[src/rtl/cond_unit.sv]
// Conditional-execution stage: holds NZCV, evaluates the condition field and gates the decoder's write strobes.
// Optional performance counters (ExecCnt/SquashCnt) are built only when COND_PERF_CNT_EN is defined.
module cond_unit #(
    parameter int CNT_W = 32
) (
    input  logic             clk,
    input  logic             rst_n,
    input  logic [3:0]       Cond,
    input  logic [3:0]       ALUFlags,
    input  logic [1:0]       FlagW,
    input  logic             PCS,
    input  logic             RegW,
    input  logic             MemW,
    input  logic             Stall,
    output logic             PCSrc,
    output logic             RegWrite,
    output logic             MemWrite,
    output logic             CondEx,
    output logic [3:0]       Flags
`ifdef COND_PERF_CNT_EN
    ,
    output logic [CNT_W-1:0] ExecCnt,
    output logic [CNT_W-1:0] SquashCnt
`endif
);

    logic [3:0] flags_q;
    logic       flag_n, flag_z, flag_c, flag_v;
    logic       base_true;
    logic       commit;

    assign {flag_n, flag_z, flag_c, flag_v} = flags_q;

    // Odd condition codes are the complement of the even code below them.
    always_comb begin
        base_true = 1'b0;
        case (Cond[3:1])
            3'b000:  base_true = flag_z;
            3'b001:  base_true = flag_c;
            3'b010:  base_true = flag_n;
            3'b011:  base_true = flag_v;
            3'b100:  base_true = flag_c & ~flag_z;
            3'b101:  base_true = (flag_n == flag_v);
            3'b110:  base_true = ~flag_z & (flag_n == flag_v);
            default: base_true = 1'b1;
        endcase
    end

    assign CondEx   = base_true ^ Cond[0];
    assign commit   = CondEx & ~Stall;
    assign PCSrc    = PCS  & commit;
    assign RegWrite = RegW & commit;
    assign MemWrite = MemW & commit;
    assign Flags    = flags_q;

    // N,Z and C,V halves load independently, only from committed instructions.
    always_ff @(posedge clk or negedge rst_n) begin
        if (!rst_n) begin
            flags_q <= 4'b0000;
        end else if (commit) begin
            if (FlagW[1]) flags_q[3:2] <= ALUFlags[3:2];
            if (FlagW[0]) flags_q[1:0] <= ALUFlags[1:0];
        end
    end

`ifdef COND_PERF_CNT_EN
    always_ff @(posedge clk or negedge rst_n) begin
        if (!rst_n) begin
            ExecCnt   <= '0;
            SquashCnt <= '0;
        end else if (!Stall) begin
            if (CondEx) ExecCnt   <= ExecCnt + 1'b1;
            else        SquashCnt <= SquashCnt + 1'b1;
        end
    end
`else
    logic unused_cnt_w;
    assign unused_cnt_w = ^CNT_W;
`endif

endmodule

[config.mk]
export PLATFORM = asap7
export DESIGN_NAME = cond_unit
export DESIGN_NICKNAME = d
export VERILOG_FILES = /design/src/rtl/cond_unit.sv
export SDC_FILE = /design/constraint.sdc
export NUM_CORES = 1
export LEC_CHECK = 0
export ABC_AREA = 1
export BUFFER_PORTS_ARGS = -buffer_cell BUFx2_ASAP7_75t_R
export CAP_MARGIN = 5
export CORE_AREA = 1.2 1.2 5.3 5.5
export CORNER = BC
export DETAILED_ROUTE_END_ITERATION = 8
export DIE_AREA = 0 0 6.5 6.7
export PLACE_DENSITY = 0.79
export RECOVER_POWER = 100
export SYNTH_ARGS = -nofsm -noshare
export SYNTH_HDL_FRONTEND = slang
export SYNTH_SLANG_ARGS = --single-unit
[constraint.sdc]
# times in ps, capacitances in fF
create_clock -name clk -period 250 [get_ports clk]
set_input_delay 25 -clock clk [delete_from_list [all_inputs] [get_ports clk]]
set_output_delay 25 -clock clk [all_outputs]
set_load 1 [all_outputs]
# [Yosys cells after proc, flatten, opt, wreduce, memory -nomap -nowiden]
# Cells that the tools add are included.
[totals] ff_bits=4 wordCells=22
[op_classes] n_eq_ne=7 muxes=1 bitwise=9 n_reduce_logical=3
[op_table] cell="$eq 3x3->1 const B" n=3
[op_table] cell="$pmux 1 s7" n=1
[op_table] cell="$and 1x1->1" n=6
[op_table] cell="$eq 3x2->1 const B" n=2
[op_table] cell="$reduce_and 2->1" n=2
[op_table] cell="$eq 3x1->1 const B" n=1
[op_table] cell="$logic_not 3->1" n=1
[op_table] cell="$not 1->1" n=2
[op_table] cell="$eq 1x1->1" n=1
[op_table] cell="$xor 1x1->1" n=1

# [Logic depth before layout (Yosys ltp)]
# Gate-level depths: netlist of the first run.
[depth] depth_word=6 depth_mapped=10 ltp_nobuf=10

# [Worst setup path before layout of the first run]
# OpenSTA, ideal clock, no wires.
[synth_timing] kind="reg2out" startpoint="reg flags_q[3] (netlist: Flags[3])" endpoint="out MemWrite" arrival_time_ps=171.9 t_required_ps=225.0 setup_slack_ps=53.1 path_stages_with_launch=8 path_cell_list="DFFASRHQNx1 -> XOR2x2 -> INVx1 -> NAND2x1 -> AOI21x1 -> OAI21x1 -> AOI21x1 -> AND2x2"
[synth_via] elab_chain_cells=6
[synth_rtl] item="start: declaration" line_no="27" text="logic [3:0] flags_q;"
[synth_rtl] item="start signal: assignment" line_no="61" text="if (FlagW[1]) flags_q[3:2] <= ALUFlags[3:2];"
[synth_rtl] item="$eq 1x1->1" line_no="43, 44"
[synth_rtl] item="$and 1x1->1" line_no="44" text="3'b110: base_true = ~flag_z & (flag_n == flag_v);"
[synth_rtl] item="$pmux 1 s7 (*)" line_no="37" text="case (Cond[3:1])"
[synth_rtl] item="$xor 1x1->1 (*)" line_no="49" text="assign CondEx = base_true ^ Cond[0];"
[synth_rtl] item="$and 1x1->1 (*)" line_no="50" text="assign commit = CondEx & ~Stall;"
[synth_rtl] item="$and 1x1->1 (*)" line_no="53" text="assign MemWrite = MemW & commit;"
[synth_rtl] item="end: declaration" line_no="17" text="output logic MemWrite,"
# Mark *: on every way between the ends. The rest lies on a longest branch, timed or not.

# [Worst setup path in the final report of the first run]
[layout_timing] startpoint="reg flags_q[2] (netlist: Flags[2])" endpoint="out MemWrite"
[layout_via] elab_chain_cells=6
[layout_rtl] item="$not 1->1" line_no="42, 44"
[layout_rtl] item="$and 1x1->1, on equally long branches" line_no="44, 42"
[layout_rtl] item="$pmux 1 s7 (*)" line_no="37"
[layout_rtl] item="$xor 1x1->1 (*)" line_no="49"
[layout_rtl] item="$and 1x1->1 (*)" line_no="50"
[layout_rtl] item="$and 1x1->1 (*)" line_no="53"
# Marks and branches as above.

==> summary.md, run 1 <==
| Metric | Value |
|---|---|
| Status | `finished clean` |
| Clk sinks | `4` |
| Total chip power | `about 200 uW` |
| Commonest non-fill, non-tap cell in the layout | `BUFx2` |
| Top delay family on crit path | `compound AO/OA/AOI/OAI gates` |
| Hold slack | `roughly 6.0 ps` |
| Overflow after GRT | `0` |
| Min-Delay Path Class | `in2async` |
| CP Launch Type | `flop` |
| Clk pin slew, worst setup/hold paths | `7 ps` |
| Routed vias/inst | `4.92` |
| Tot GR Track Use | `about 4.4%` |
| Pwr Density | `between 15,000 and 20,000 nW/um^2` |
| Pleak | `approximately 5.3 nW` |
| Largest net degree at the start of global routing | `8` |
| Post-synth top area cell | `DFFASRHQNx1` |
| Core area | `roughly 16 sq um` |
| Antenna-violating nets left | `0` |
| CTS root buf | `BUFx2` |
| Placed insts | `118` |
| Crit end category | `output port` |
| Die X | `between 6 and 7 um` |
| Post-route clock period utilization | `between 90% and 100%` |
| HPWL Detailed | `roughly 130 um` |
| RSZ-0062 raised after global routing | `false` |
| CP peak stage delay | `about 50 ps` |
| Starting Density | `46.2%` |
| First-pass GRT wire length | `241 um` |
| Vert. Die Dim | `between 6 and 7 um` |
| Fraction of layout cells with a size suffix above 1 | `39.8%` |
| Final number of setup-violating endpoints | `0` |
| Register area | `1.52 sq um` |
| Synthesized cell area | `around 7.6 sq um` |
| Worst endpoint data arrival time | `216 ps` |
| IO Pins | `24` |
| #FFs+latches synth | `4` |
| Vias in the first global route | `between 600 and 700` |
| WS Path Type | `reg2out` |
| M3 WL | `67 um` |
| Dpl ws | `33.4 ps` |
| Multi-input gate area | `slightly above 5 sq um` |
| CTS tree | `built` |
| Via count of the routed design | `around 600` |
| Per-cell routed wire length | `around 1.1 um` |
| Top cells by area, synth | `DFFASRHQNx1 20%, OAI21x1 14%, NAND3x1 13%` |
| Final Non-Filler Cells | `approximately 120` |
| Mapped Cells | `63` |
| Mean Syn Cell Area | `about 0.12 sq um` |
| Max clock buf depth | `2` |
| Most Frequent Cell on Critical Path | `AOI21x1` |
| Full die area | `43.6 sq um` |
| Drt pass-1 iters | `2` |
| Worst IR Drop VDD | `~3.9 mV` |
| Unique masters post-synth | `19` |
| GP Congestion | `between 0.4 and 0.5` |
| Routed length on M4 | `around 12 um` |
| Worst path bufs/invs | `2` |
| FP Rows | `15` |
| Worst Tran Pin Value | `slightly above 50 ps` |
| Crit path max-delay cell type | `DFFASRHQNx1` |
| Final non-filler cell area | `between 10 and 15 sq um` |
| PortBufs | `23` |
| Setup_tns | `0 ps` |
| Post-DP Area | `around 10 sq um` |
| Clock Latency Late Sink | `~25 ps` |
| Cts bufs inserted | `3` |
| Worst-path maximum fanout | `7` |
| Slew headroom | `83.9%` |
| Post-synthesis sequential area ratio | `around 20%` |
| FILL cells | `slightly above 100` |
| DR top layer | `M5` |
| Synth warn | `1` |
| H-Tree Depth | `1` |
| Area Overhead vs Synth | `38.1%` |
| MaxCap Viol Count | `0` |
| Fmax achieved | `slightly above 4000 MHz` |
| Final hold violation count | `0` |
| Min Tclk post-route | `between 200 and 250 ps` |
| Antenna cell count | `0` |
| WL final | `between 100 and 150 um` |
| Post-Route Skew | `~0.76 ps` |
| Post-CTS sizing | `0` |
| Final Util | `63.8%` |
| Final nets | `111` |
| Synth top area share | `roughly a fifth` |
| DRC violations left | `0` |
| Crit-path cells | `INVx1 -> OR4x1 -> AOI21x1 -> OAI21x1 -> AOI21x1 -> AND2x2 -> BUFx2` |
| M2 wire length | `approximately 47 um` |
| Critical Path RT | `between 200 and 250 ps` |
| Setup ws final | `9.31 ps` |
| Initial drt markers | `6` |
| Leading cell types in the layout, fill and taps excluded | `27 x BUFx2, 11 x INVx1, 9 x NAND2x1, 9 x OAI21x1` |
| Largest register FFs | `4` |
| Max-slew violation count | `0` |
power breakdown:
| part | leakage (nW) | internal (mW) | switching (mW) |
|---|---|---|---|
| Combinational | 4.67 | 0.0538 | 0.0676 |
| Sequential | 0.455 | 0.0377 | 0.0137 |
| Clock | 0.130 | 0.0158 | 0.00903 |
| Total | 5.26 | 0.107 | 0.0903 |
cells by family (layout without fill, tap and decap cells):
kind of cell,count (synthesis),in the layout,synth area share [%]
AO/OA/AOI/OAI,15,15,23.1
XOR/XNOR,1,1,2.12
buffers and inverters,15,42,11.5
flip-flops,4,4,20.0
other,1,4,0.577
AND/OR/NAND/NOR,27,27,42.7
per-layer routing:
layer  global-route usage, %  vias to the layer above
M4                      2.23                       16
M3                      9.30                       31
M2                      7.46                      300
M5                      2.47                        0
M7                         0                        -
M1                         -                      258
M6                         0                        0
synth_stat cells, drive strengths merged:
library cell and instances:
AND2 3, AND4 1, AOI21 6, BUF 1, DFFASRHQN 4, INV 14, NAND2 10, NAND3 6
NOR2 2, NOR3 4, OAI21 9, OR4 1, TIEHI 1, XOR2 1
timing repair:
item,in CTS,in global routing
hold buffers,1,0
endpoints found under the hold margin,4,0
setup buffers,0,1
setup endpoints to repair,0,3
cell type report:
class                   instances  area share, %
repair buffers                 25           17.5
multi-input cells              43           49.2
tie cells                       4           1.67
inverters                      14           6.69
well taps                      30           8.36
clock buffers                   3           2.09
flip-flops and latches          4           14.5
worst paths after layout:
kind                        startpoint  endpoint  slack, ps  depth (start not counted)
max reg2reg                   Flags[2]  Flags[3]         56                          7
max                           Flags[2]  MemWrite          9                          7
min reg2reg                   Flags[0]  Flags[0]         58                          3
min                              rst_n  Flags[3]          6                          2
min in group clk           ALUFlags[0]  Flags[0]         18                          3
max in group asynchronous        rst_n  Flags[1]        234                          2
(Power assumes the default switching activity.)
==> inputs of run 2 (changes only) <==
CORE_AREA = not set   (was 1.2 1.2 5.3 5.5)
CORE_MARGIN = 1.2   (was not set)
CORE_UTILIZATION = 43   (was not set)
DIE_AREA = not set   (was 0 0 6.5 6.7)
PLACE_DENSITY = 0.77   (was 0.79)
clock period = 190 ps   (was 250 ps; I/O delays follow)
==> summary.md, run 2 (same netlist as run 1, synthesis figures left out) <==
| Metric | Value |
|---|---|
| Status | `finished with violations` |
| Failing checks | `setup timing` |
| Min Tclk post-route | `210 ps` |
| Setup ws final | `-19.9 ps (-29.2 ps)` |
| Final Util | `73.3% (+9.5 points)` |
| Leading cell types in the layout, fill and taps excluded | `29 x BUFx2, 10 x BUFx3, 9 x INVx1, 9 x NAND2x1, 9 x OAI21x1` |
| Critical Path RT | `171 ps (-54 ps)` |
| Total chip power | `297 uW (+50%)` |
| Multi-input gate area | `5.15 sq um (unchanged)` |
| Hold_sp | `ALUFlags[2]` |
| Hold slack | `9.14 ps (+3.13 ps)` |
| Commonest non-fill, non-tap cell in the layout | `BUFx2` |
| HPWL Detailed | `140 um (+7.6%)` |
| CP peak stage delay | `53 ps (+3 ps)` |
| Fmax achieved | `4760 MHz` |
| Worst-path maximum fanout | `4 (-3)` |
| Clk pin slew, worst setup/hold paths | `7 ps (about the same)` |
| Via count of the routed design | `669 (+11%)` |
| M3 GRT Util | `10.0% (+0.74 points)` |
| Die X | `6.60 um (+1.5%)` |
| Vert. Die Dim | `6.60 um (-1.5%)` |
| CTS tree | `built` |
| P_sw | `130 uW (+44%)` |
| M2 wire length | `50 um (+6.4%)` |
| Worst Tran Pin Value | `38.8 ps (-12.7 ps)` |
| Clk sinks | `4 (unchanged)` |
| First-pass GRT wire length | `266 um (+10%)` |
| Initial drt markers | `9 (+3)` |
| Register share of total power | `21.7% (-4.3 points)` |
| Post-route clock period utilization | `110%` |
| Worst reg2reg setup slack | `-4 ps (-60 ps)` |
| Tot GR Track Use | `4.93% (+0.55 points)` |
| Most used routing layer | `M3` |
| H-Tree Depth | `1 (unchanged)` |
| Final hold violation count | `0 (unchanged)` |
| Largest net degree at the start of global routing | `8 (unchanged)` |
| Cts bufs inserted | `3 (unchanged)` |
| Post-DP Area | `10.6 sq um (+4.6%)` |
| Fraction of layout cells with a size suffix above 1 | `48.1% (+8.3 points)` |
| GP Congestion | `0.466 (+0.43%)` |
| Crit path max-delay cell type | `DFFASRHQNx1` |
| Worst IR Drop VDD | `6.12 mV (+57%)` |
| M2 usage | `8.64% (+1.2 points)` |
| RSZ-0062 raised after global routing | `true` |
| Final non-filler cell area | `11.4 sq um (+8.6%)` |
| Clock network fraction of total power | `11.0% (-1.6 points)` |
| Max clock buf depth | `2 (unchanged)` |
| Core area | `15.5 sq um (-5.4%)` |
| Largest register FFs | `4 (unchanged)` |
| Max-slew violation count | `0 (unchanged)` |
| Clock Latency Late Sink | `25 ps (about the same)` |
| IO Pins | `24 (unchanged)` |
| CP Launch Type | `flop` |
| Critical path startpoint | `Flags[2]` |
| M3 WL | `85 um (+27%)` |
| DRC violations left | `0 (unchanged)` |
| PortBufs | `23 (unchanged)` |
| Pwr Density | `26,100 nW/um^2 (+38%)` |
| Starting Density | `48.9% (+2.6 points)` |
| CTS root buf | `BUFx2` |
| FP Rows | `14 (-1)` |
| Routed length on M4 | `9 um (-25%)` |
| Area Overhead vs Synth | `50.0%` |
| Register area | `1.52 sq um (unchanged)` |
| Per-cell routed wire length | `1.20 um (+7.4%)` |
| Post-Route Skew | `0.954 ps (+0.194 ps)` |
| Switching share of power | `43.7% (-2.0 points)` |
| Slew headroom | `87.9% (+4.0 points)` |
| Min-Delay Path Class | `in2reg` |
| Worst endpoint data arrival time | `191 ps (-25 ps)` |
| FILL cells | `103 (+0.98%)` |
| WL final | `159 um (+15%)` |
| WS Path Type | `reg2out` |
| Most Frequent Cell on Critical Path | `AOI21x1` |
| Final number of setup-violating endpoints | `7 (+7)` |
| Vias in the first global route | `662 (-0.15%)` |
| Crit-path cells | `NOR3x1 -> NOR2x1 -> NAND2x1 -> AOI21x1 -> NAND3x1 -> AOI21x1 -> AND2x2 -> BUFx3` |
| Antenna-violating nets left | `0 (unchanged)` |
| Final nets | `122 (+9.9%)` |
| Internal | `167 uW (+56%)` |
| Comb power frac | `67.3% (+5.8 points)` |
| Antenna cell count | `0 (unchanged)` |
| MaxCap Viol Count | `0 (unchanged)` |
| Drt pass-1 iters | `2 (unchanged)` |
| Crit end category | `output port` |
| Overflow after GRT | `0 (unchanged)` |
| Full die area | `43.5 sq um (about the same)` |
| M4 usage in global routing | `2.77% (+0.54 points)` |
| Pleak | `6.10 nW (+16%)` |
| Routed vias/inst | `5.07 (+3.0%)` |
| Reg2reg start | `Flags[2]` |
-- run 2: final timing paths --
| path | cells after the start | endpoint |
|---|---|---|
| max | 8 | PCSrc |
| min | 3 | Flags[2] |
| max reg2reg | 8 | Flags[3] |
| min reg2reg | 4 | Flags[0] |
| max in group asynchronous | 4 | Flags[2] |
| min in group asynchronous | 3 | Flags[3] |
-- run 2: worst max-delay path, delay by kind of cell (launching register included) --
kind | cells | cell delay (ps)
DFF | 1 | 53
and+or+nand+nor | 5 | 76
AOI/OAI and AO/OA | 2 | 24
buffers and inverters | 1 | 12
-- run 2: metal layers --
metal	share of wire, %	up-vias
M2	31	343
M6	0	0
M3	53	30
M7	0	-
M1	-	280
M4	5.7	16
M5	8.2	0
-- run 2: final cells by class --
cell class / instances / share of cell area, %
Tap cell: 28 / 7.18
Sequential cell: 4 / 13.3
Inverter: 14 / 6.41
Timing Repair Buffer: 36 / 24.4
Clock buffer: 3 / 1.92
Tie cell: 4 / 1.54
Multi-Input combinational cell: 43 / 45.3
-- run 2: power groups by stage --
stage / clock network [mW] / logic, mW / registers (mW)
after detailed placement: 0 / 0.186 / 0.0660
after global routing: 0.0350 / 0.211 / 0.0656
after global placement: 0 / 0.185 / 0.0654
final: 0.0327 / 0.200 / 0.0644
after CTS: 0.0328 / 0.198 / 0.0646
after floorplan: 0 / 0.117 / 0.0689
-- run 2: stage by stage --
step | setup TNS, ps | std cells | setup WS [ps]
floorplan | 0 | 66 | 1.19
detailed placement | -5.30 | 122 | -1.11
finish | -66.7 | 132 | -19.9
global route | -127 | 132 | -28.3
global placement | 0 | 122 | 1.17
CTS | -63.3 | 130 | -21.1
-- run 2: repair_timing --
action                                 4_1_cts  5_1_grt
hold buffers                                 3        0
setup endpoints to repair                    8        8
pin swaps                                    5       12
cloned                                       0        0
endpoints found under the hold margin        4        0
gates resized for setup                      3        0
setup buffers                                2        3
==> inputs of run 3 (changes only) <==
ABC_AREA = not set   (was 1)
CORE_AREA = 1.2 1.2 5.3 5.5   (was not set)
CORE_MARGIN = not set   (was 1.2)
CORE_UTILIZATION = not set   (was 43)
DIE_AREA = 0 0 6.5 6.7   (was not set)
PLACE_DENSITY = 0.66   (was 0.77)
==> summary.md, run 3 <==
| Metric | Value |
|---|---|
| Drt pass-1 iters | `1 (-1)` |
| WS Path Type | `reg2out` |
| Placed insts | `106 (-13%)` |
| Pwr Density | `30,500 nW/um^2 (+17%)` |
| Starting Density | `32.5% (-16 points)` |
| Core area | `16.4 sq um (+5.7%)` |
| IO Pins | `24 (unchanged)` |
| Worst-path maximum fanout | `4 (unchanged)` |
| Final hold violation count | `0 (unchanged)` |
| Antenna-violating nets left | `0 (unchanged)` |
| Failing checks | `setup timing` |
| MaxCap Viol Count | `0 (unchanged)` |
| Fraction of layout cells with a size suffix above 1 | `59.8% (+12 points)` |
| Top cells by area, synth | `DFFASRHQNx1 28%, AND3x1 11%, AO32x2 9.8%` |
| CP peak stage delay | `50 ps (-3 ps)` |
| Max-slew violation count | `0 (unchanged)` |
| Adder-cell share of the synthesized area | `0% (unchanged)` |
| Post-route clock period utilization | `118% (+7.2 points)` |
| PortBufs | `23 (unchanged)` |
| Mean Syn Cell Area | `0.119 sq um (-1.5%)` |
| Worst R2R End | `Flags[0]` |
| Leading cell types in the layout, fill and taps excluded | `26 x BUFx2, 8 x INVx1, 7 x AND3x1, 7 x BUFx3` |
| Final number of setup-violating endpoints | `8 (+1)` |
| CP endpoint | `PCSrc` |
| Reg2reg start | `Flags[3]` |
| FFs w/ async S/R, synth | `100% (unchanged)` |
| Synthesized cell area | `5.34 sq um (-30%)` |
| FILL cells | `98 (-4.9%)` |
| Worst IR Drop VDD | `6.84 mV (+12%)` |
| CTS tree | `built` |
| Cts bufs inserted | `3 (unchanged)` |
| First-pass GRT wire length | `226 um (-15%)` |
| Min-Delay Path Class | `in2async` |
| GP Congestion | `0.466 (about the same)` |
| Simple-Gate Fraction of Synth Area | `39.3% (-3.3 points)` |
| Largest net degree at the start of global routing | `9 (+1)` |
| Via count of the routed design | `614 (-8.2%)` |
| Synth cell count leaders | `8 x INVx1, 7 x AND3x1, 4 x AO32x2, 4 x DFFASRHQNx1, 3 x AND3x2` |
| Tot GR Track Use | `4.21% (-0.72 points)` |
| Critical path startpoint | `Flags[3]` |
| Die X | `6.50 um (-1.5%)` |
| CP Launch Type | `flop` |
| Min Tclk post-route | `224 ps (+13.7 ps)` |
| Unique masters post-synth | `18 (-1)` |
| HPWL Detailed | `121 um (-13%)` |
| H-Tree Depth | `1 (unchanged)` |
| Vias in the first global route | `575 (-13%)` |
| Worst reg2reg setup slack | `-17 ps (-13 ps)` |
| Post-Route Skew | `0.980 ps (+0.0254 ps)` |
| Fmax achieved | `4470 MHz (-6.1%)` |
| Routed vias/inst | `5.48 (+8.2%)` |
| Top delay family on crit path | `simple AND/OR/NAND/NOR gates` |
| Vert. Die Dim | `6.70 um (+1.5%)` |
| Mapped Cells | `45 (-29%)` |
| Final nets | `100 (-18%)` |
| Crit end category | `output port` |
| Xor/xnor share of the synthesized area | `6.28% (+4.2 points)` |
| CTS root buf | `BUFx2` |
| Status | `finished with violations` |
| Overflow after GRT | `0 (unchanged)` |
| Area Overhead vs Synth | `68.6%` |
| Worst endpoint data arrival time | `205 ps (+14 ps)` |
| Full die area | `43.6 sq um (about the same)` |
| Post-synth top area cell | `DFFASRHQNx1` |
| Antenna cell count | `0 (unchanged)` |
| Worst Tran Pin Value | `38.8 ps (-0.0521 ps)` |
| Initial drt markers | `0 (-9)` |
| Combinational family with the most area after synthesis | `simple AND/OR/NAND/NOR gates` |
| Worst path bufs/invs | `1 (unchanged)` |
| Total chip power | `275 uW (-7.4%)` |
| Crit path max-delay cell type | `DFFASRHQNx1` |
| Critical Path RT | `171 ps (about the same)` |
| Clock Latency Late Sink | `25 ps (about the same)` |
| #FFs+latches synth | `4 (unchanged)` |
| Final Non-Filler Cells | `112 (-15%)` |
| Largest register FFs | `4 (unchanged)` |
| Pleak | `4.91 nW (-19%)` |
| Post-synthesis compound-gate area fraction | `16.4% (-6.7 points)` |
| Synth top area share | `28.4% (+8.4 points)` |
| Crit-path cells | `XNOR2x1 -> AND4x1 -> OR3x1 -> AOI21x1 -> XNOR2x2 -> AND3x2 -> BUFx3` |
| Setup ws final | `-33.6 ps (-13.7 ps)` |
| Main synth FF type | `DFFASRHQNx1` |
| Most common cell in the netlist | `INVx1` |
| Commonest non-fill, non-tap cell in the layout | `BUFx2` |
| Clk sinks | `4 (unchanged)` |
| RSZ-0062 raised after global routing | `true` |
| Post-synthesis sequential area ratio | `28.4% (+8.4 points)` |
| Clk pin slew, worst setup/hold paths | `7 ps (about the same)` |
| Per-cell routed wire length | `1.25 um (+3.8%)` |
| Synth warn | `1 (unchanged)` |
| FP Rows | `15 (+1)` |
| WL final | `140 um (-12%)` |
| Slew headroom | `87.9% (about the same)` |
| DRC violations left | `0 (unchanged)` |
| Worst Reg2Reg Path Length in Cells | `8 (unchanged)` |
| Max clock buf depth | `2 (unchanged)` |
| Critical Path Stages | `7 (-1)` |
run 3: cell types whose count changed after synthesis, moves of 2 or more:
cell | previous run | this run
OAI21x1 | 9 | 0
NAND2x1 | 9 | 1
AND3x1 | 0 | 7
AOI21x1 | 6 | 1
AO32x2 | 0 | 4
NAND3x1 | 6 | 2
NOR3x1 | 4 | 0
AND3x2 | 0 | 3
AND2x2 | 3 | 1
OA211x2 | 0 | 2
OR3x1 | 0 | 2
OR4x2 | 0 | 2
run 3: worst reg2reg max path, stage by stage (launching register included):
cell and delay [ps]:
DFFASRHQNx1 50, XNOR2x1 22, AND4x1 13, OR3x1 22
AOI21x1 12, XNOR2x2 30, BUFx3 16, BUFx6f 12
AO32x2 25
run 3: worst min-delay path by stage:
stage / startpoint / endpoint / cells past startpoint
final: rst_n / Flags[0] / 3
after floorplan: rst_n / Flags[0] / 0
after CTS: rst_n / Flags[0] / 3
after detailed placement: rst_n / Flags[3] / 1
after global placement: rst_n / Flags[3] / 1
after global routing: rst_n / Flags[0] / 3
run 3: logic make-up after synthesis:
group,after synthesis
and+or+nand+nor,21
AOI/OAI and AO/OA,7
other,1
buffers and inverters,10
xor gates and xnor gates,2
DFF,4
run 3: per-stage QoR:
stage	setup TNS, ps	setup WS (ps)	hold WS [ps]	util, %	cell area (sq um)
after global placement	-43.2	-7.12	16.4	51.6	8.46
after global routing	-235	-38.4	9.98	54.8	9.00
after floorplan	-15.8	-3.59	2.10	-	5.47
final	-197	-33.6	10.1	54.8	9.00
after detailed placement	-45.7	-7.51	16.6	51.6	8.46
after CTS	-186	-32.1	10.4	55.0	9.03
run 3: area by class of cell:
cell class | instances | area [sq um] | area share (%)
multi-input combinational | 30 | 3.31 | 36.8
timing repair buffer | 31 | 2.43 | 27.1
sequential | 4 | 1.52 | 16.9
tap | 30 | 0.875 | 9.72
inverter | 10 | 0.467 | 5.19
clock buffer | 3 | 0.219 | 2.43
tie | 4 | 0.175 | 1.94
run 3: power by group:
group | internal, mW | switching, mW
registers | 0.0533 | 0.0158
clock network | 0.0208 | 0.0127
logic | 0.103 | 0.0690
total | 0.177 | 0.0976
run 3: metal layers:
layer	vias to the layer above	global-route usage (%)	routed length (um)
M1	230	-	-
M2	313	7.89	46
M3	53	7.85	65
M4	18	1.75	13
M5	0	3.40	15
M6	0	0	0
M7	-	0	0
run 3: timing repair:
action                                 CTS  global route
setup endpoints to repair                8             8
setup buffers                            1             1
pin swaps                               12             1
hold buffers                             2             0
gates resized for setup                  5             1
endpoints found under the hold margin    4             0
